==> src/rtl/cpu_pkg.sv <==
// rtl/cpu_pkg.sv - shared encodings for the accumulator CPU controller and datapath
package cpu_pkg;

  // Opcodes held in the instruction register
  localparam logic [3:0] OP_NOP        = 4'b0000;
  localparam logic [3:0] OP_ADD        = 4'b0001;
  localparam logic [3:0] OP_SUB        = 4'b0010;
  localparam logic [3:0] OP_NOR        = 4'b0011;
  localparam logic [3:0] OP_REG_TO_ACC = 4'b0100;
  localparam logic [3:0] OP_ACC_TO_REG = 4'b0101;
  localparam logic [3:0] OP_JMPZ_REG   = 4'b0110;
  localparam logic [3:0] OP_JMPZ_IMM   = 4'b0111;
  localparam logic [3:0] OP_JMPC_REG   = 4'b1000;
  localparam logic [3:0] OP_UNDEF_9    = 4'b1001;
  localparam logic [3:0] OP_JMPC_IMM   = 4'b1010;
  localparam logic [3:0] OP_SHFL       = 4'b1011;
  localparam logic [3:0] OP_SHFR       = 4'b1100;
  localparam logic [3:0] OP_IMM_TO_ACC = 4'b1101;
  localparam logic [3:0] OP_UNDEF_E    = 4'b1110;
  localparam logic [3:0] OP_HALT       = 4'b1111;

  // Accumulator source select
  localparam logic [1:0] ACC_SRC_ALU = 2'b00;
  localparam logic [1:0] ACC_SRC_REG = 2'b01;
  localparam logic [1:0] ACC_SRC_IMM = 2'b10;

  // PC jump source select
  localparam logic PC_SRC_REG = 1'b0;
  localparam logic PC_SRC_IMM = 1'b1;

  // Controller state encoding
  typedef enum logic [1:0] {
    ST_FETCH   = 2'b00,
    ST_EXECUTE = 2'b01,
    ST_HALT    = 2'b10
  } state_e;

  // True for opcodes whose result comes from the ALU; the opcode doubles as the ALU op code
  function automatic logic is_alu_op(input logic [3:0] op);
    return (op == OP_ADD) || (op == OP_SUB) || (op == OP_NOR) ||
           (op == OP_SHFL) || (op == OP_SHFR);
  endfunction

endpackage

==> src/rtl/controller_fsm.sv <==
// rtl/controller_fsm.sv - fetch/execute sequencer and opcode decoder for the accumulator CPU
module controller_fsm
  import cpu_pkg::*;
(
  input  logic       Clk,
  input  logic       CLB,
  input  logic [3:0] Opcode,
  input  logic       Z,
  input  logic       C,
  output logic       LoadIR,
  output logic       IncPC,
  output logic       SelPC,
  output logic       LoadPC,
  output logic       LoadReg,
  output logic       LoadAcc,
  output logic [1:0] SelAcc,
  output logic [3:0] SelALU
);

  state_e state_q, state_d;

  // State register; reset wins over the decoded next state from any state
  always_ff @(posedge Clk) begin
    if (CLB) begin
      state_q <= ST_FETCH;
    end else begin
      state_q <= state_d;
    end
  end

  // Next state: fetch/execute alternate, HALT opcode parks the machine until reset
  always_comb begin
    state_d = state_q;
    case (state_q)
      ST_FETCH:   state_d = ST_EXECUTE;
      ST_EXECUTE: state_d = (Opcode == OP_HALT) ? ST_HALT : ST_FETCH;
      ST_HALT:    state_d = ST_HALT;
      default:    state_d = ST_FETCH;
    endcase
  end

  // Output decode: purely combinational from state, opcode and flags; forced idle during reset
  always_comb begin
    LoadIR  = 1'b0;
    IncPC   = 1'b0;
    SelPC   = PC_SRC_REG;
    LoadPC  = 1'b0;
    LoadReg = 1'b0;
    LoadAcc = 1'b0;
    SelAcc  = ACC_SRC_ALU;
    SelALU  = 4'b0000;
    if (!CLB) begin
      case (state_q)
        ST_FETCH: begin
          LoadIR = 1'b1;
          IncPC  = 1'b1;
        end
        ST_EXECUTE: begin
          if (is_alu_op(Opcode)) begin
            LoadAcc = 1'b1;
            SelAcc  = ACC_SRC_ALU;
            SelALU  = Opcode;
          end else begin
            case (Opcode)
              OP_REG_TO_ACC: begin
                LoadAcc = 1'b1;
                SelAcc  = ACC_SRC_REG;
              end
              OP_IMM_TO_ACC: begin
                LoadAcc = 1'b1;
                SelAcc  = ACC_SRC_IMM;
              end
              OP_ACC_TO_REG: LoadReg = 1'b1;
              OP_JMPZ_REG: begin
                LoadPC = Z;
                SelPC  = PC_SRC_REG;
              end
              OP_JMPZ_IMM: begin
                LoadPC = Z;
                SelPC  = PC_SRC_IMM;
              end
              OP_JMPC_REG: begin
                LoadPC = C;
                SelPC  = PC_SRC_REG;
              end
              OP_JMPC_IMM: begin
                LoadPC = C;
                SelPC  = PC_SRC_IMM;
              end
              // NOP, HALT and the two undefined codes leave every strobe low
              default: ;
            endcase
          end
        end
        default: ;
      endcase
    end
  end

endmodule

==> config.mk <==
export PLATFORM = asap7
export DESIGN_NAME = controller_fsm
export DESIGN_NICKNAME = d
export VERILOG_FILES = /design/src/rtl/cpu_pkg.sv /design/src/rtl/controller_fsm.sv
export SDC_FILE = /design/constraint.sdc
export NUM_CORES = 1
export LEC_CHECK = 0
export BUFFER_PORTS_ARGS = -buffer_cell BUFx2_ASAP7_75t_R
export CAP_MARGIN = 10
export CORE_AREA = 1 1 5.1 5.3
export CORNER = BC
export CTS_CLUSTER_DIAMETER = 15
export DETAILED_ROUTE_END_ITERATION = 16
export DIE_AREA = 0 0 6.1 6.3
export HOLD_SLACK_MARGIN = 12.0
export SYNTH_ARGS = -nofsm -noshare
export SYNTH_HDL_FRONTEND = slang
export SYNTH_SLANG_ARGS = --single-unit
==> constraint.sdc <==
# times in ps, capacitances in fF
create_clock -name Clk -period 135 [get_ports Clk]
set_input_delay 27 -clock Clk [delete_from_list [all_inputs] [get_ports Clk]]
set_output_delay 27 -clock Clk [all_outputs]
set_load 2 [all_outputs]
==> run metrics, run 1 <==
Net Sw Frac 31.6%; Util after Layout 47.5%; Starting DRT DRC Count 10; Worst R2R Path Depth 3; sequential element share of the synthesized area between 10% and 20%; Power Internal 78.1 µW; Seq cells post-synth 2; WHS Endpoint state_q[0]$_SDFF_PP0_; WS Path Type reg2out; critical path launch point type flip-flop; status complete, but fails checks; Reg power frac a little over a fifth; WL/cell roughly 1.2 µm; number of global-route vias before repair 529; cell depth of the worst min-delay path 3; failing checks negative setup slack; largest registers state_q x2; Fin. Hold Viols 0; IO Pins 20; WP data required 108 ps; DRT Wirelength 118 µm; die width around 6.1 µm; clock-pin slew on the worst setup and hold paths 6 ps; Psw 36.0 µW; layout cell share with drive strength beyond 1 69.4%; Starting Density 25.9%; Power Density 14700 mW/mm²; CTS Buf Count 3; DR vias 492; Overflow after GRT 0; nets@finish 82; drc violations 0; FF-to-FF setup slack 26 ps; Clk pwr share 36.4%; filler instances roughly 120; Worst Tran Pin Value 32.1 ps; Slew headroom 90.0%; Synth-to-Final Area Change 83.5%; Final period util 123%; GPL Wtd Cong 0.458; Peak Freq 6030 MHz; post-route ant nets 0; Top reg by flops state_q; largest net degree at the start of global routing 9; worst skew pair latency around 24 ps; Max VDD drop 3.46 mV; vias per cell 4.82; Post-CTS Hold Buffers 0; Die Area between 30 and 40 µm²; post-synth cell types 18; Max Cap Viol 0; synthesized instance count 42; Final HPWL DP 88.2 µm; CP max-delay cell DFFHQNx1; net count after synthesis 50; clock buffer depth 2; CP arrival 139 ps; H-Tree Level Count 1; Pins Over Slew Limit 0; crit-path max FO 6; r2r startpoint state_q[0]$_SDFF_PP0_; Leakage 5.06 nW; Comb pwr share between 40% and 50%; worst-path cell chain INVx2 > AND3x4 > AND4x2 > BUFx3; RSZ-0062 raised after global routing yes; Port Buf Inserts 19; post-synthesis cell area 4.24 µm²; Max Clock Skew roughly 0.85 ps; startpoint of the lowest-slack hold path CLB; CTS tree done; Non-Filler Instances 102; First-pass DRT Iterations 2; Final min period 166 ps; Crit path largest cell delay 39 ps; max reg flops 2; placed cells 96; worst hold path class in2reg; first-pass GRT wire length 197 µm; setup violators final 12; n_diodes 0; clock root cell BUFx2; FP Rows 15; Total GRT Usage under 10%; Final Worst Setup Slack -30.7 ps; yosys warns 1; Setup crit end kind primary output; Core Region around 16 µm²; die height 6.30 µm; Reg2Reg Capture Point state_q[1]$_SDFF_PP0_; clk sinks 2; average size of a mapped cell 0.101 µm²
[synth_stat cells]
library cell  instances  area [µm²]
AND3x1                7       0.612
INVx1                 5       0.219
OA21x2                4       0.408
BUFx3                 3       0.262
NOR2x1                3       0.262
OA211x2               3       0.350
AND2x2                2       0.175
AND4x1                2       0.204
AND4x2                2       0.233
DFFHQNx1              2       0.583
INVx2                 2       0.117
AND3x2                1       0.102
AND5x1                1       0.117
AO32x1                1       0.117
AOI211x1              1       0.175
BUFx2                 1      0.0729
BUFx6f                1       0.146
NAND2x1               1      0.0875
[how the worst max path moves through the flow]
stage                                     start         to  slack, ps  cells past startpoint
after detailed placement  state_q[0]$_SDFF_PP0_    LoadReg        -20                      4
after global placement    state_q[0]$_SDFF_PP0_    LoadReg        -19                      4
after CTS                 state_q[0]$_SDFF_PP0_  SelAcc[0]        -30                      4
after global routing      state_q[0]$_SDFF_PP0_  SelAcc[0]        -33                      4
final                     state_q[0]$_SDFF_PP0_  SelAcc[0]        -31                      4
after floorplan           state_q[0]$_SDFF_PP0_  SelAcc[0]         -6                      4
[kinds of logic after synthesis]
family / synth area share (%)
buffers and inverters: 19.2
AOI/OAI and AO/OA: 24.7
and+or+nand+nor: 42.3
DFF: 13.7
[per-stage QoR]
stage | cell area (µm²) | total power [mW] | setup slack [ps] | setup TNS [ps] | hold slack (ps)
after global placement | 6.90 | 0.0675 | -19.0 | -99.2 | 41.3
after global routing | 7.79 | 0.119 | -33.2 | -333 | 23.8
after CTS | 7.79 | 0.114 | -29.8 | -287 | 23.3
final | 7.79 | 0.114 | -30.7 | -296 | 23.6
after detailed placement | 6.90 | 0.0678 | -20.3 | -110 | 42.0
after floorplan | 4.24 | 0.0533 | -5.67 | -11.2 | 32.8
[cell usage in the layout, fill, tap and decap left out, drive strengths merged]
master | Yosys | layout
BUF | 5 | 34
AND3 | 8 | 9
INV | 7 | 7
OA21 | 4 | 4
AND4 | 4 | 4
NOR2 | 3 | 3
OA211 | 3 | 3
AND2 | 2 | 2
DFFHQN | 2 | 2
NAND2 | 1 | 1
AOI211 | 1 | 1
AND5 | 1 | 1
AO32 | 1 | 1
[area by class of cell]
| cell class | count | area (µm²) | share of cell area [%] |
|---|---|---|---|
| clock buffers | 3 | 0.219 | 2.81 |
| flip-flops and latches | 2 | 0.583 | 7.49 |
| multi-input cells | 29 | 3.22 | 41.4 |
| repair buffers | 31 | 2.55 | 32.8 |
| inverters | 7 | 0.335 | 4.31 |
| well taps | 30 | 0.875 | 11.2 |
[layer usage]
metal  global-route usage, %  part of all wire [%]  routed length, µm
M2                      7.84                    35                 41
M3                      6.75                    44                 52
M4                      2.29                    13                 15
M5                      2.72                   7.6                  9
M6                         0                     0                  0
M7                         0                     0                  0
[power groups by stage]
stage / clock [mW] / sequential (mW) / combinational [mW]
2_1_floorplan: 0 / 0.0250 / 0.0282
3_3_place_gp: 0 / 0.0250 / 0.0425
3_5_place_dp: 0 / 0.0250 / 0.0428
4_1_cts: 0.0418 / 0.0245 / 0.0481
5_1_grt: 0.0440 / 0.0246 / 0.0501
6_report: 0.0415 / 0.0246 / 0.0480
[repair_timing]
action | CTS | global route
resized for setup | 10 | 0
setup buffers | 2 | 0
setup endpoints to repair | 12 | 12
gates cloned | 1 | 0
pin swaps | 4 | 1
[worst max-delay path: cells and delay by family (launching register included)]
| family | cells | cell delay, ps |
|---|---|---|
| flip-flops | 1 | 39 |
| AND/OR/NAND/NOR | 2 | 49 |
| buffers and inverters | 2 | 25 |
No activity file was read; power rests on OpenSTA's default activity.
==> run 2: changes to the inputs <==
--- a/config.mk
+++ b/config.mk
@@ -9,6 +9,7 @@
 export CAP_MARGIN = 10
 export CORE_AREA = 1 1 5.1 5.3
 export CORNER = BC
+export CTS_BUF_LIST = BUFx8_ASAP7_75t_R
 export CTS_CLUSTER_DIAMETER = 15
 export DETAILED_ROUTE_END_ITERATION = 16
 export DIE_AREA = 0 0 6.1 6.3
==> run metrics, run 2 (synthesis results as in run 1) <==
status complete, but fails checks; failing checks negative setup slack; clock root cell BUFx8; vias per cell 4.88; IO Pins 20; number of global-route vias before repair about 530; Synth-to-Final Area Change 90.7%; RSZ-0062 raised after global routing yes; WS Path Type reg2out; Leakage 5.39 nW; die width 6.10 µm; worst skew pair latency 30 ps; die height 6.30 µm; Power Density between 20000 and 25000 mW/mm²; worst-path cell chain INVx2 > AND3x4 > AND4x2 > BUFx3; nets@finish 82; FP Rows 15; WL/cell 1.16 µm; Max VDD drop approximately 4.8 mV; clock-pin slew on the worst setup and hold paths 6 ps; Non-Filler Instances a little over 100; GPL Wtd Cong 0.458; largest registers state_q x2; clk sinks 2; Reg2Reg Capture Point state_q[1]$_SDFF_PP0_; GR Util M4 2.29%; Slew headroom 90.0%; placed cells 96; Crit path largest cell delay 39 ps; first-pass GRT wire length 198 µm; Top reg by flops state_q; Die Area 38.4 µm²; DR vias approximately 500; Setup crit end kind primary output; Starting DRT DRC Count 9; Fin. Hold Viols 0; WHS Endpoint state_q[0]$_SDFF_PP0_; Top Usage Layer GRT M2; Final Worst Setup Slack -36.5 ps; cell depth of the worst min-delay path 3; FF-to-FF setup slack roughly 27 ps; Total GRT Usage 4.02%; Starting Density 25.9%; H-Tree Level Count 1; setup violators final 12; r2r startpoint state_q[0]$_SDFF_PP0_; Pins Over Slew Limit 0; clock buffer depth 2; Worst R2R Path Depth 3; worst hold path class in2reg; Worst Tran Pin Value roughly 32 ps; DRT Wirelength 118 µm; Overflow after GRT 0; most frequent cells in the layout BUFx3 (20), BUFx2 (11), AND3x1 (7), INVx1 (5), OA21x2 (4); CTS Buf Count 3; crit-path max FO 6; Final HPWL DP roughly 88 µm; critical path launch point type flip-flop; max reg flops 2; GR Util M3 6.83%; Global Route M2 Usage about 7.9%; Final min period 172 ps; CP arrival 145 ps; largest net degree at the start of global routing 9; startpoint of the lowest-slack hold path CLB; CTS tree done; Max Cap Viol 0; drc violations 0; commonest non-fill, non-tap cell in the layout BUFx3; post-route ant nets 0; Port Buf Inserts 19; Post-CTS Hold Buffers 0; WP data required 108 ps; First-pass DRT Iterations 2; Final period util 127%; Setup TNS -368 ps; Max Clock Skew 0.289 ps; CP max-delay cell DFFHQNx1; n_diodes 0; Core Region between 15 and 20 µm²; layout cell share with drive strength beyond 1 69.4%; Peak Freq 5830 MHz
==> run 2: cell count changes in the layout (fill, tap and decap cells not counted) <==
cell / before / now
BUFx2: 14 / 11
BUFx8: 0 / 3
==> run 2: report_power, final <==
group | total [mW] | internal [mW] | switching [mW]
Clock | 0.115 | 0.0996 | 0.0157
Combinational | 0.0480 | 0.0254 | 0.0227
Sequential | 0.0245 | 0.0237 | 0.000868
Total | 0.188 | 0.149 | 0.0392
==> run 2: how the worst max path moves through the flow <==
stage                                      from   endpoint  slack, ps  depth (start not counted)
after floorplan           state_q[0]$_SDFF_PP0_  SelAcc[0]         -6                          4
after CTS                 state_q[0]$_SDFF_PP0_  SelAcc[0]        -36                          4
after global placement    state_q[0]$_SDFF_PP0_    LoadReg        -19                          4
after global routing      state_q[0]$_SDFF_PP0_  SelAcc[0]        -39                          4
final                     state_q[0]$_SDFF_PP0_  SelAcc[0]        -37                          4
after detailed placement  state_q[0]$_SDFF_PP0_    LoadReg        -20                          4
==> run 2: stage by stage <==
stage          utilization, %  cell area, µm²  hold WS, ps  worst slack [ps]  power (mW)
6_report                 49.3            8.09         17.8             -36.5       0.188
5_1_grt                  49.3            8.09         18.4             -39.2       0.193
4_1_cts                  49.3            8.09         17.4             -35.6       0.188
3_5_place_dp             42.0            6.90         42.0             -20.3      0.0678
3_3_place_gp             42.0            6.90         41.3             -19.0      0.0675
2_1_floorplan               -            4.24         32.8             -5.67      0.0533
==> run 2: routing by layer <==
metal / share of wire, % / vias to the layer above / wire [µm]
M4: 13 / 9 / 15
M7: 0 / - / 0
M5: 6.8 / 0 / 8
M6: 0 / 0 / 0
M2: 35 / 250 / 41
M1: - / 210 / -
M3: 45 / 29 / 53
==> run 2: area by class of cell <==
| type | count | area, µm² |
|---|---|---|
| inverters | 7 | 0.335 |
| flip-flops and latches | 2 | 0.583 |
| repair buffers | 31 | 2.55 |
| clock buffers | 3 | 0.525 |
| fillers | 107 | 8.31 |
| well taps | 30 | 0.875 |
| multi-input cells | 29 | 3.22 |
==> run 2: critical path, delay by kind of cell (launching register included) <==
family,cells,cell delay [ps]
buffers and inverters,2,25
and+or+nand+nor,2,49
DFF,1,39
==> run 2: what timing repair did <==
item / 4_1_cts / 5_1_grt
setup buffers: 2 / 0
resized for setup: 10 / 0
gates cloned: 1 / 0
setup endpoints to repair: 12 / 12
hold endpoints to repair: 0 / 0
pin swaps: 4 / 1
==> run 3: changes to the inputs <==
--- a/config.mk
+++ b/config.mk
@@ -14,6 +14,8 @@
 export DETAILED_ROUTE_END_ITERATION = 16
 export DIE_AREA = 0 0 6.1 6.3
 export HOLD_SLACK_MARGIN = 12.0
+export PLACE_DENSITY_LB_ADDON = 0.1
+export SKIP_CTS_REPAIR_TIMING = 1
 export SYNTH_ARGS = -nofsm -noshare
 export SYNTH_HDL_FRONTEND = slang
 export SYNTH_SLANG_ARGS = --single-unit
==> run metrics, run 3 (synthesis results as in run 1) <==
commonest non-fill, non-tap cell in the layout BUFx3; clk sinks 2; die width a little over 6 µm; WP data required approximately 110 ps; Fin. Hold Viols 0; Synth-to-Final Area Change 87.6%; vias per cell about 4.8; largest registers state_q x2; DRT Wirelength 104 µm; Reg power frac 13.2%; Psw 37.4 µW; critical path launch point type flip-flop; clock root cell BUFx8; Pins Over Slew Limit 0; WS Path Type reg2out; Max Cap Viol 0; Final min period about 180 ps; clock-pin slew on the worst setup and hold paths 6 ps; Peak Freq 5450 MHz; First-pass DRT Iterations 2; first-pass GRT wire length 173 µm; Overflow after GRT 0; Max VDD drop 7.20 mV; Power Internal 150 µW; most frequent cells in the layout BUFx3 (20), AND3x1 (7), BUFx2 (7), INVx1 (5), OA21x2 (4); Final HPWL DP 91.5 µm; Starting Density 25.9%; CP arrival 156 ps; worst skew pair latency around 30 ps; nets@finish 80; max reg flops 2; IO Pins 20; CTS Buf Count 3; Util after Layout 48.5%; Top reg by flops state_q; n_diodes 0; Non-Filler Instances 100; Final period util 136%; status complete, but fails checks; failing checks negative setup slack; Clk pwr share 61.1%; layout cell share with drive strength beyond 1 67.1%; GPL Wtd Cong 0.470; Setup crit end kind primary output; clock buffer depth 2; Leakage around 5.5 nW; Worst Tran Pin Value between 20 and 30 ps; Setup TNS -462 ps; number of global-route vias before repair 495; WL/cell approximately 1.0 µm; Final Worst Setup Slack -48.4 ps; largest net degree at the start of global routing 8; H-Tree Level Count 1; Net Sw Frac roughly 20%; Power Density 23500 mW/mm²; Comb pwr share 25.7%; drc violations 0; placed cells 96; Port Buf Inserts 19; Die Area 38.4 µm²; Total GRT Usage 3.54%; post-route ant nets 0; FP Rows 15; Post-Place Worst Slack -19.4 ps; setup violators final 12; RSZ-0062 raised after global routing yes; worst hold path class in2reg; CTS tree done; Max Clock Skew around 0.25 ps; filler instances approximately 110; Core Region approximately 16 µm²; die height 6.30 µm; DR vias 478; crit-path max FO 5; Slew headroom 91.5%; Starting DRT DRC Count 5
==> run 3: worst paths after layout <==
| path | cells past startpoint | start | slack (ps) | endpoint |
|---|---|---|---|---|
| setup / recovery | 5 | state_q[0]$_SDFF_PP0_ | -48 | SelPC |
| hold reg to reg | 1 | state_q[0]$_SDFF_PP0_ | 42 | state_q[0]$_SDFF_PP0_ |
| hold / removal | 3 | CLB | 16 | state_q[0]$_SDFF_PP0_ |
| setup reg to reg | 4 | state_q[0]$_SDFF_PP0_ | 19 | state_q[1]$_SDFF_PP0_ |
==> run 3: layout make-up <==
cell class | instances | area, µm² | area share, %
clock buffers | 3 | 0.525 | 6.59
inverters | 7 | 0.335 | 4.21
multi-input cells | 28 | 2.95 | 37.0
flip-flops and latches | 2 | 0.583 | 7.33
well taps | 30 | 0.875 | 11.0
repair buffers | 30 | 2.70 | 33.9
==> run 3: worst max-delay path, cell delays in order (launching register included) <==
cell	delay [ps]
DFFHQNx1	43
INVx2	8
AND3x4	21
BUFx6f	14
OA211x2	24
BUFx3	14
==> run 3: power groups by stage <==
stage | logic, mW | registers, mW | clock network, mW
finish | 0.0481 | 0.0247 | 0.115
global placement | 0.0432 | 0.0250 | 0
floorplan | 0.0282 | 0.0250 | 0
global route | 0.0504 | 0.0247 | 0.117
CTS | 0.0430 | 0.0247 | 0.116
detailed placement | 0.0429 | 0.0250 | 0
==> run 3: layer usage <==
metal | track usage, % | routed length [µm] | vias to the layer above
M1 | - | - | 204
M5 | 3.05 | 9 | 0
M6 | 0 | 0 | 0
M3 | 7.00 | 51 | 25
M2 | 5.61 | 32 | 234
M4 | 1.72 | 10 | 15
M7 | 0 | 0 | -
==> run 3: per-stage QoR <==
stage / hold WS, ps / instance area (µm²) / total power, mW
4_1_cts: 15.4 / 7.42 / 0.184
3_5_place_dp: 41.9 / 6.90 / 0.0679
5_1_grt: 16.6 / 7.96 / 0.192
3_3_place_gp: 41.4 / 6.90 / 0.0681
6_report: 16.0 / 7.96 / 0.187
2_1_floorplan: 32.8 / 4.24 / 0.0533
